<file path="src/rtl/mha_head_sched.sv">
// mha_head_sched: runs H_NUM attention heads one after another through a single
// shared engine, with a watchdog timeout, an abort, and a run-length cycle counter.
module mha_head_sched #(
    parameter int H_NUM   = 8,
    parameter int TIMEOUT = 4096,
    parameter int HW      = (H_NUM > 1) ? $clog2(H_NUM) : 1,
    parameter int TW      = $clog2(TIMEOUT)
) (
    input  logic          I_CLK,
    input  logic          I_RST_N,
    input  logic          I_START,
    input  logic          I_ABORT,
    input  logic          I_ATT_VLD,
    input  logic          I_WR_RDY,
    output logic [HW-1:0] O_HEAD_IDX,
    output logic          O_ATT_START,
    output logic          O_WR_EN,
    output logic [HW-1:0] O_WR_HEAD,
    output logic          O_BUSY,
    output logic          O_DONE,
    output logic          O_ERR,
    output logic [31:0]   O_CYC_CNT
);

    typedef enum logic [2:0] {
        S_IDLE,
        S_SEL,
        S_GO,
        S_WAIT,
        S_WR,
        S_FIN,
        S_ERR
    } state_t;

    state_t        r_state;
    state_t        w_nxt;
    logic [HW-1:0] r_head;
    logic [HW-1:0] w_head_nxt;
    logic [TW-1:0] r_tmr;
    logic [TW-1:0] w_tmr_nxt;
    logic          r_vld_d;
    logic          r_err;
    logic          w_err_nxt;
    logic [31:0]   r_cyc;
    logic [31:0]   w_cyc_nxt;
    logic          w_acc;
    logic          w_tmo;
    logic          w_last;

    assign w_acc  = I_ATT_VLD & ~r_vld_d;
    assign w_tmo  = (r_tmr == TW'(TIMEOUT - 1));
    assign w_last = (r_head == HW'(H_NUM - 1));

    always_comb begin
        w_nxt      = r_state;
        w_head_nxt = r_head;
        w_tmr_nxt  = r_tmr;
        w_err_nxt  = r_err;
        w_cyc_nxt  = r_cyc;
        unique case (r_state)
            S_IDLE: begin
                if (I_START) begin
                    w_nxt      = S_SEL;
                    w_head_nxt = '0;
                    w_err_nxt  = 1'b0;
                    // trigger cycle plus the SEL cycle being entered
                    w_cyc_nxt  = 32'd2;
                end
            end
            S_SEL: w_nxt = S_GO;
            S_GO: begin
                w_nxt     = S_WAIT;
                w_tmr_nxt = '0;
            end
            S_WAIT: begin
                if (w_acc) begin
                    w_nxt = S_WR;
                end else if (w_tmo) begin
                    w_nxt     = S_ERR;
                    w_err_nxt = 1'b1;
                end else begin
                    w_tmr_nxt = r_tmr + 1'b1;
                end
            end
            S_WR: begin
                if (I_WR_RDY) begin
                    if (w_last) begin
                        w_nxt = S_FIN;
                    end else begin
                        w_nxt      = S_SEL;
                        w_head_nxt = r_head + 1'b1;
                    end
                end
            end
            S_FIN, S_ERR: begin
                w_nxt      = S_IDLE;
                w_head_nxt = '0;
            end
            default: begin
                w_nxt      = S_IDLE;
                w_head_nxt = '0;
            end
        endcase
        if (r_state != S_IDLE && w_nxt != S_IDLE && r_cyc != '1) begin
            w_cyc_nxt = r_cyc + 32'd1;
        end
        // abort overrides everything, including a start request in IDLE
        if (I_ABORT) begin
            w_nxt      = S_IDLE;
            w_head_nxt = '0;
            w_tmr_nxt  = r_tmr;
            w_err_nxt  = r_err;
            w_cyc_nxt  = r_cyc;
        end
    end

    always_ff @(posedge I_CLK or negedge I_RST_N) begin
        if (!I_RST_N) begin
            r_state <= S_IDLE;
            r_head  <= '0;
            r_tmr   <= '0;
            r_vld_d <= 1'b0;
            r_err   <= 1'b0;
            r_cyc   <= '0;
        end else begin
            r_state <= w_nxt;
            r_head  <= w_head_nxt;
            r_tmr   <= w_tmr_nxt;
            r_vld_d <= I_ATT_VLD;
            r_err   <= w_err_nxt;
            r_cyc   <= w_cyc_nxt;
        end
    end

    assign O_HEAD_IDX  = r_head;
    assign O_ATT_START = (r_state == S_GO);
    assign O_WR_EN     = (r_state == S_WR);
    assign O_WR_HEAD   = r_head;
    assign O_BUSY      = (r_state != S_IDLE);
    assign O_DONE      = (r_state == S_FIN);
    assign O_ERR       = r_err;
    assign O_CYC_CNT   = r_cyc;

endmodule
</file>
<file path="config.mk">
export PLATFORM = asap7
export DESIGN_NAME = mha_head_sched
export DESIGN_NICKNAME = d
export VERILOG_FILES = /design/src/rtl/mha_head_sched.sv
export SDC_FILE = /design/constraint.sdc
export NUM_CORES = 1
export LEC_CHECK = 0
export BUFFER_PORTS_ARGS = -buffer_cell BUFx2_ASAP7_75t_R
export CAP_MARGIN = 10
export CORE_ASPECT_RATIO = 0.9
export CORE_MARGIN = 1
export CORE_UTILIZATION = 35
export CORNER = TC
export CTS_CLUSTER_SIZE = 20
export DETAILED_ROUTE_END_ITERATION = 8
export REMOVE_ABC_BUFFERS = 1
export SLEW_MARGIN = 20
export SYNTH_ARGS = -nofsm -noshare
export SYNTH_HDL_FRONTEND = slang
export SYNTH_SLANG_ARGS = --single-unit
</file>
<file path="constraint.sdc">
# times in ps, capacitances in fF
create_clock -name I_CLK -period 695 [get_ports I_CLK]
set_input_delay 208.5 -clock I_CLK [delete_from_list [all_inputs] [get_ports I_CLK]]
set_output_delay 208.5 -clock I_CLK [all_outputs]
set_load 0.5 [all_outputs]
</file>
; ---- After elaboration in Yosys (flattened, before gate mapping)
; Index checks and enable logic that the tools add are counted.
[totals]
reg_bits = 52
in_bits = 6
output_inout_bits = 43
[classes]
add_sub_neg = 3
eq_ne = 16
mux = 22
bitwise_logic = 3
n_reduce_logical = 14
[ops]
columns = operator, count
row1 = two-way mux 32 bit, 3
row2 = "adder 32 x 1 -> 32 bit, second input constant", 1
row3 = "inequality test 32 bit, second input constant", 1
row4 = two-way mux 3 bit, 10
row5 = two-way mux 12 bit, 2
row6 = case mux 12 bit (2 select lines), 1
row7 = case mux 3 bit (5 select lines), 1
row8 = "adder 12 x 1 -> 12 bit, second input constant", 1
row9 = "equality test 12 bit, second input constant", 1
row10 = "equality test 3 bit, second input constant", 3
row11 = "inequality test 3 bit, second input constant", 3
row12 = case mux 3 bit (3 select lines), 1
row13 = "inequality test 2 bit, second input constant", 4
row14 = AND reduction 4 bit, 2
row15 = nonzero test 2 bit, 4
row16 = "equality test 3 x 2 -> 1 bit, second input constant", 2
row17 = nonzero test 3 bit, 2
row18 = AND reduction 5 bit, 1
row19 = "adder 3 x 1 -> 3 bit, second input constant", 1
row20 = "equality test 3 x 1 -> 1 bit, second input constant", 1
row21 = zero test 3 bit, 1
row22 = two-way mux 1 bit, 3
row23 = AND reduction 3 bit, 1
row24 = OR reduction 3 bit, 1
row25 = other kinds (5), 7

; ---- Logic depth before layout (Yosys ltp)
; Gate-level depths: netlist of run 1.
[logic_depth]
word_depth = 9
mapped_depth = 9
mapped_depth_nobuf = 6

; ---- Least setup slack after synthesis of run 1
; No wires, ideal clock.
[synth_path]
kind = input-to-reg
startpoint = in I_START
endpoint = reg r_cyc[28] (netlist: O_CYC_CNT[28])
arrival_time_ps = 405.2
required_time_ps = 669.0
path_slack_ps = 263.8
path_stages = 8
n_path_buf = 2
cell_sequence = AND3x1 -> NAND2x1 -> AO21x1 -> AO21x1 -> BUFx3 -> BUFx2 -> OR3x1 -> AOI21x1
[synth_via]
elab_chain_cells = 7
[synth_rtl]
columns = item, line_no
row1 = start: declaration, 11  ; input logic I_START,
row2 = two-way mux 3 bit, 62  ; if (I_START) begin
row3 = case mux 3 bit (5 select lines), 60  ; unique case (r_state)
row4 = nonzero test 3 bit, 104  ; if (r_state != S_IDLE && w_nxt != S_IDLE && r_cyc != '1) begin
row5 = logical AND 1 bit (2 in a row), 104
row6 = nonzero test 2 bit (no line), n/a
row7 = AND reduction 3 bit (no line), n/a
row8 = end signal: assignment, 131  ; r_cyc <= w_cyc_nxt;
row9 = end: declaration, 44  ; logic [31:0] r_cyc;
; Several ways; a longest one is shown, not always the timed one.
; A chain may end at the register's enable or synchronous reset.

; ---- Final worst setup path of run 1
[layout_path]
startpoint = reg r_state[0]
endpoint = out O_WR_EN
[layout_via]
elab_chain_cells = 1
[layout_rtl]
columns = item, line_no
row1 = start: declaration, 35  ; state_t r_state;
row2 = start signal: assignment, 126  ; r_state <= w_nxt;
row3 = equality test 3 bit, 137  ; assign O_WR_EN = (r_state == S_WR);
row4 = end: declaration, 17  ; output logic O_WR_EN,
; Every way passes these cells.

==> metrics.md, run 1 <==
| Metric | Value |
|---|---|
| Status | complete, no violations |
| Diode count | 0 |
| Top_reg_cell synth | DFFASRHQNx1 |
| Post-synth ARST share | 1.00 |
| Initial core utilization | 0.362 |
| CP arrival | around 250 ps |
| Slowest CP cell | DFFASRHQNx1 |
| CTS sink count | between 50 and 60 |
| Worst EP required | about 490 ps |
| Fmax | 2160 MHz |
| GRT Residual Overflow | 0 |
| CTS H-tree lvls | 2 |
| Post-CTS resize count | 0 |
| Die Ht | ~13 um |
| DIE WIDTH | 14.0 um |
| FF+latch count, synth | 52 |
| Unique masters post-synth | 30 |
| Synth top cells by count | DFFASRHQNx1 (52), INVx1 (48), AO21x1 (31), OA21x2 (26), OR3x1 (26) |
| Routed WL | between 900 and 1000 um |
| Area Growth Syn to Fin | 18.2% |
| Hold_buf cts | 0 |
| Worst skew pair latency | around 60 ps |
| Drt wl/cell | about 1.8 um |
| Vias per inst | just under 7 |
| Worst-path clk slew | between 20 and 30 ps |
| Tcrit/Tclk final | 0.667 |
| First-pass GRT wire length | 1510 um |
| CP Capture Type | output port |
| Initial detailed-routing violation count | approximately 120 |
| Startpoint Class | flop |
| Crit Path Class | reg -> out |
| Max Cap Viol | 0 |
| Clock root buffer | BUFx4 |
| Post-synthesis sequential area ratio | 0.432 |
| Final Non-Filler Cells | approximately 510 |
| Leading area contributor after synthesis | DFFASRHQNx1 |
| Power Density | 3430 mW/mm2 |
| Cts bufs inserted | 5 |
| PortBufs | 48 |
| Share of layout cells above drive strength 1 | 0.266 |
| Row cnt | 39 |
| Class of the worst hold path | reg -> reg |
| CP top delay family | flip-flops |
| Min Tclk post-route | between 400 and 500 ps |
| GRT Total Usage | 0.0642 |
| Via count | 3,479 |
| DP HPWL | approximately 680 um |
| I/O pin count | between 40 and 50 |
| Cells after DPL | roughly 500 |
| Pin count of the biggest net entering global routing | between 50 and 60 |
| DRC viols | 0 |
| CTS Buffer Depth | 2 |
| Unrepaired setup endpoints after global routing | false |
| Core area | 126 um2 |
| Fill cell count | approximately 680 |
| Final setup violation count | 0 |
| Lkg Pwr | just under 40 nW |
| Synth warnings | 1 |
| Post-route ant nets | 0 |
| Largest cells by area after synthesis | DFFASRHQNx1 (43%), AO21x1 (5.9%), OA21x2 (5.8%), OR3x1 (5.0%), AOI21x1 (4.9%) |
| Final-report hold violation count | 0 |
| Crit path cell chain | NAND2x1, NOR2x1, BUFx2 |
| CP peak stage delay | 88 ps |
| Final net count | 438 |
| Worst VDD drop | between 900 and 1000 uV |
| Count leader, synth | DFFASRHQNx1 |
| Worst Tran Pin Value | 153 ps |
| Vias in the first global route | 3,142 |
| Die area | roughly 180 um2 |
| TritonCTS clock tree | done |
| Max-slew headroom | 0.522 |
| Post-Syn Area | roughly 46 um2 |
| Crit path buf inv count | 1 |
| Synth top area share | 0.432 |
| Post-route setup TNS | 0 ps |
| Clock Skew | around 4 ps |
| TritonRoute pass-1 iters | 3 |
| Final Slew Violations | 0 |
| Crit Path Max Fanout | 7 |
| RePlAce Congestion | around 0.52 |
| Mapped Cells | around 340 |
| Synthesized area per cell | approximately 0.13 um2 |
| Post-CTS Setup Repair Bufs | 0 |
==> area by class of cell <==
| type | instances | area, um2 | share of cell area |
|---|---|---|---|
| inverter | 48 | 2.10 | 0.0389 |
| sequential | 52 | 19.7 | 0.365 |
| clock inverter | 1 | 0.0729 | 0.00135 |
| clock buffer | 7 | 0.860 | 0.0159 |
| tap | 78 | 2.27 | 0.0422 |
| tie | 52 | 2.27 | 0.0422 |
| multi-input combinational | 222 | 22.5 | 0.417 |
| timing repair buffer | 51 | 4.17 | 0.0773 |
==> per-stage QoR <==
| step | setup slack, ps | hold WS (ps) | cell area [um2] | utilization | total power, mW |
|---|---|---|---|---|---|
| floorplan | 209 | 57.6 | 46.6 | - | 0.121 |
| global placement | 230 | 60.5 | 52.4 | 0.415 | 0.133 |
| detailed placement | 227 | 60.8 | 52.4 | 0.415 | 0.133 |
| CTS | 231 | 59.9 | 53.4 | 0.423 | 0.185 |
| global route | 223 | 62.2 | 54.0 | 0.427 | 0.192 |
| finish | 232 | 60.9 | 54.0 | 0.427 | 0.185 |
==> layout by cell type (no fill, tap or decap), types with 7 or more instances in the layout <==
master,Yosys,routed
OR5x1,7,7
AND2x2,9,9
TIEHIx1,1,52
AO21x1,31,31
DFFASRHQNx1,52,52
OR4x1,14,14
OR3x1,26,26
OA21x2,26,26
INVx1,48,48
NAND2x1,9,9
OAI21x1,17,17
BUFx2,11,48
NOR2x1,16,16
AOI21x1,19,19
OR2x2,13,13
AND3x1,10,10
==> logic make-up (layout without fill, tap and decap cells) <==
group	count (synthesis)	after routing	synth area share
and+or+nand+nor	113	113	0.234
AOI/OAI and AO/OA	107	107	0.251
buffers and inverters	64	107	0.0744
DFF	52	52	0.432
xor gates and xnor gates	2	2	0.00703
other	1	52	0.000958
==> per-layer routing <==
layer	track usage	routed length, um	share of wire	vias to the layer above
M7	0	0	0	-
M6	0	0	0	0
M5	0.0190	28	0.030	0
M4	0.0196	74	0.079	33
M2	0.154	390	0.42	1959
M3	0.122	442	0.47	179
M1	-	-	-	1308
==> power by group <==
| group | switching (mW) | total (mW) | internal (mW) |
|---|---|---|---|
| registers | 0.0133 | 0.0816 | 0.0683 |
| logic | 0.0272 | 0.0506 | 0.0234 |
| clock network | 0.0295 | 0.0528 | 0.0234 |
| total | 0.0699 | 0.185 | 0.115 |
==> final timing paths <==
check | start | cells past startpoint | slack (ps) | to
worst max register to register | O_CYC_CNT[0] | 7 | 282 | O_CYC_CNT[8]
min in group asynchronous | I_RST_N | 1 | 148 | O_HEAD_IDX[0]
worst min-delay path | r_tmr[11] | 1 | 61 | r_tmr[11]
worst max-delay path | r_state[0] | 3 | 232 | O_WR_EN
worst min register to register | r_tmr[11] | 1 | 61 | r_tmr[11]
max in group asynchronous | I_RST_N | 3 | 460 | O_CYC_CNT[24]
==> registers in the layout, indices dropped and copies added (netlist names) <==
signal,count
O_ERR,1
O_CYC_CNT,32
r_state,3
r_vld_d,1
r_tmr,12
O_HEAD_IDX,3
==> worst reg2reg max path: stages, from the launching register on <==
cell and delay [ps]:
DFFASRHQNx1 79, OR4x1 66, OR4x2 65, NOR3x1 37, AO21x1 26, BUFx3 50, AO21x1 52, AO22x1 23
Power figures use the tool's default switching activity.
==> run 2, diff against run 1 <==
==> constraint.sdc (replaced) <==
# times in ps, capacitances in fF
create_clock -name I_CLK -period 380 [get_ports I_CLK]
set_input_delay 114 -clock I_CLK [delete_from_list [all_inputs] [get_ports I_CLK]]
set_output_delay 114 -clock I_CLK [all_outputs]
set_load 0.5 [all_outputs]
==> metrics.md, run 2 (synthesis gave the netlist of run 1 again) <==
| Metric | Value |
|---|---|
| Status | complete, no violations |
| Worst EP required | 424 ps (-62 ps) |
| TritonRoute pass-1 iters | 3 (unchanged) |
| Worst hold path depth | 1 (unchanged) |
| Worst VDD drop | 1640 uV (+78%) |
| Routed WL | 956 um (+2.2%) |
| Max-slew headroom | 0.491 (-0.0313) |
| Post-route ant nets | 0 (unchanged) |
| Final Slew Violations | 0 (unchanged) |
| Max Cap Viol | 0 (unchanged) |
| Max FFs per register | 32 (unchanged) |
| Clock Skew | 4.02 ps (-0.0250 ps) |
| Most frequent cell on the critical path | OR3x1 |
| R2R depth | 7 (unchanged) |
| Post-CTS resize count | 0 (unchanged) |
| DRC viols | 0 (unchanged) |
| CTS sink count | 52 (unchanged) |
| DIE WIDTH | 14.0 um (unchanged) |
| Placed instance area | 54.5 um2 (+3.9%) |
| Diode count | 0 (unchanged) |
| Post-layout util | 0.439 (+0.0116) |
| TritonCTS clock tree | done |
| Total power | 345 uW (+86%) |
| Row cnt | 39 (unchanged) |
| Share of layout cells above drive strength 1 | 0.298 (+0.0324) |
| GRT Residual Overflow | 0 (unchanged) |
| Initial core utilization | 0.362 (unchanged) |
| Crit Path Class | reg -> reg |
| Final Non-Filler Cells | 531 (+3.9%) |
| Die Ht | 12.8 um (unchanged) |
| I/O pin count | 49 (unchanged) |
| Reg2reg start | O_CYC_CNT[3] |
| Drt wl/cell | 1.80 um (-1.6%) |
| Fmax | between 2000 and 3000 MHz |
| PortBufs | 48 (unchanged) |
| Class of the worst hold path | in -> reg |
| Pin count of the biggest net entering global routing | 53 (unchanged) |
| Clock root buffer | BUFx4 |
| CTS H-tree lvls | 2 (unchanged) |
| Min Tclk post-route | ~350 ps |
| Unrepaired setup endpoints after global routing | false |
| CP Capture Type | flop |
| Power Density | 6220 mW/mm2 (+81%) |
| RePlAce Congestion | 0.535 (+2.1%) |
| Hold_buf cts | 0 (unchanged) |
| CP peak stage delay | 73 ps (-15 ps) |
| Min Hold Slack | 53.1 ps (-7.82 ps) |
| Post-route setup TNS | 0 ps (unchanged) |
| Final net count | 458 (+4.6%) |
| Fin area | 55.4 um2 (+2.7%) |
| Endpoint, Worst Hold | r_vld_d |
| Core area | 126 um2 (unchanged) |
| Final-report hold violation count | 0 (unchanged) |
| Worst skew pair latency | 60 ps (about the same) |
| Slowest CP cell | DFFASRHQNx1 |
| Final setup violation count | 0 (unchanged) |
| Area Growth Syn to Fin | 21.4% |
| Vias per inst | 6.64 (-2.5%) |
| Die area | 180 um2 (unchanged) |
| Top layer in use | M5 |
| Vias in the first global route | 3,233 (+2.9%) |
| Cts bufs inserted | 5 (unchanged) |
| Crit Path Max Fanout | 7 (unchanged) |
| Tcrit/Tclk final | 0.925 |
| Post-CTS Setup Repair Bufs | 0 (unchanged) |
| Via count | 3,526 (+1.4%) |
| Initial detailed-routing violation count | 92 (-23%) |
| Setup WS pre-CTS | 33.3 ps (-194 ps) |
| FF-to-FF End | O_CYC_CNT[29] |
| Reg2Reg Setup Slack | 28 ps (-253 ps) |
| CP arrival | 396 ps (+141 ps) |
| Cells after DPL | 523 (+4.4%) |
| Worst-path clk slew | 29 ps (about the same) |
| Lkg Pwr | 42.6 nW (+8.2%) |
| Startpoint Class | flop |
| DR WL M4 | 74 um (unchanged) |
| M2 Wirelength | 404 um (+3.6%) |
| DP HPWL | 717 um (+5.6%) |
| Commonest cells after routing, fill and taps aside | DFFASRHQNx1 (52), TIEHIx1 (52), INVx1 (48), BUFx2 (48), AO21x1 (31) |
| CTS Buffer Depth | 2 (unchanged) |
| GRT Total Usage | 0.0661 (+0.00191) |
| Wire length on M3 | 452 um (+2.3%) |
| Critical hold path startpoint | I_ATT_VLD |
| Worst Tran Pin Value | 163 ps (+10.0 ps) |
| First-pass GRT wire length | 1550 um (+2.9%) |
| Crit path cell chain | OR4x1, BUFx3, OR5x1, OR3x1, OR3x1, NOR2x1, OA21x2 |
| Worst Setup Slack, final | 28.5 ps (-203 ps) |
[run 2: cell type report]
type | instances | area [um2]
Multi-Input combinational cell | 222 | 22.5
Clock buffer | 7 | 0.860
Tap cell | 78 | 2.27
Timing Repair Buffer | 71 | 5.63
Inverter | 48 | 2.10
Sequential cell | 52 | 19.7
Fill cell | 662 | 70.8
Clock inverter | 1 | 0.0729
Tie cell | 52 | 2.27
[run 2: per-layer routing]
layer	vias up	global-route usage
M1	1348	-
M5	0	0.0195
M4	30	0.0189
M7	-	0
M6	0	0
M3	179	0.126
M2	1969	0.161
[run 2: how the worst max path moves through the flow]
| stage | cells after the start | endpoint | from |
|---|---|---|---|
| after floorplan | 6 | O_CYC_CNT[3] | O_CYC_CNT[1] |
| after global placement | 7 | O_CYC_CNT[29] | O_CYC_CNT[2] |
| after detailed placement | 6 | O_CYC_CNT[27] | O_CYC_CNT[3] |
| after CTS | 7 | O_CYC_CNT[23] | O_CYC_CNT[3] |
| after global routing | 7 | O_CYC_CNT[23] | O_CYC_CNT[3] |
| final | 7 | O_CYC_CNT[29] | O_CYC_CNT[3] |
[run 2: critical path, delay by kind of cell, from the launching register on]
kind	cells	cell delay [ps]
simple gates	5	213
buf+inv	1	28
flops	1	73
compound gates	1	21
[run 2: power by group]
| part | leakage [nW] | switching, mW | internal [mW] |
|---|---|---|---|
| clock | 1.15 | 0.0524 | 0.0427 |
| sequential | 7.60 | 0.0200 | 0.125 |
| combinational | 33.9 | 0.0561 | 0.0487 |
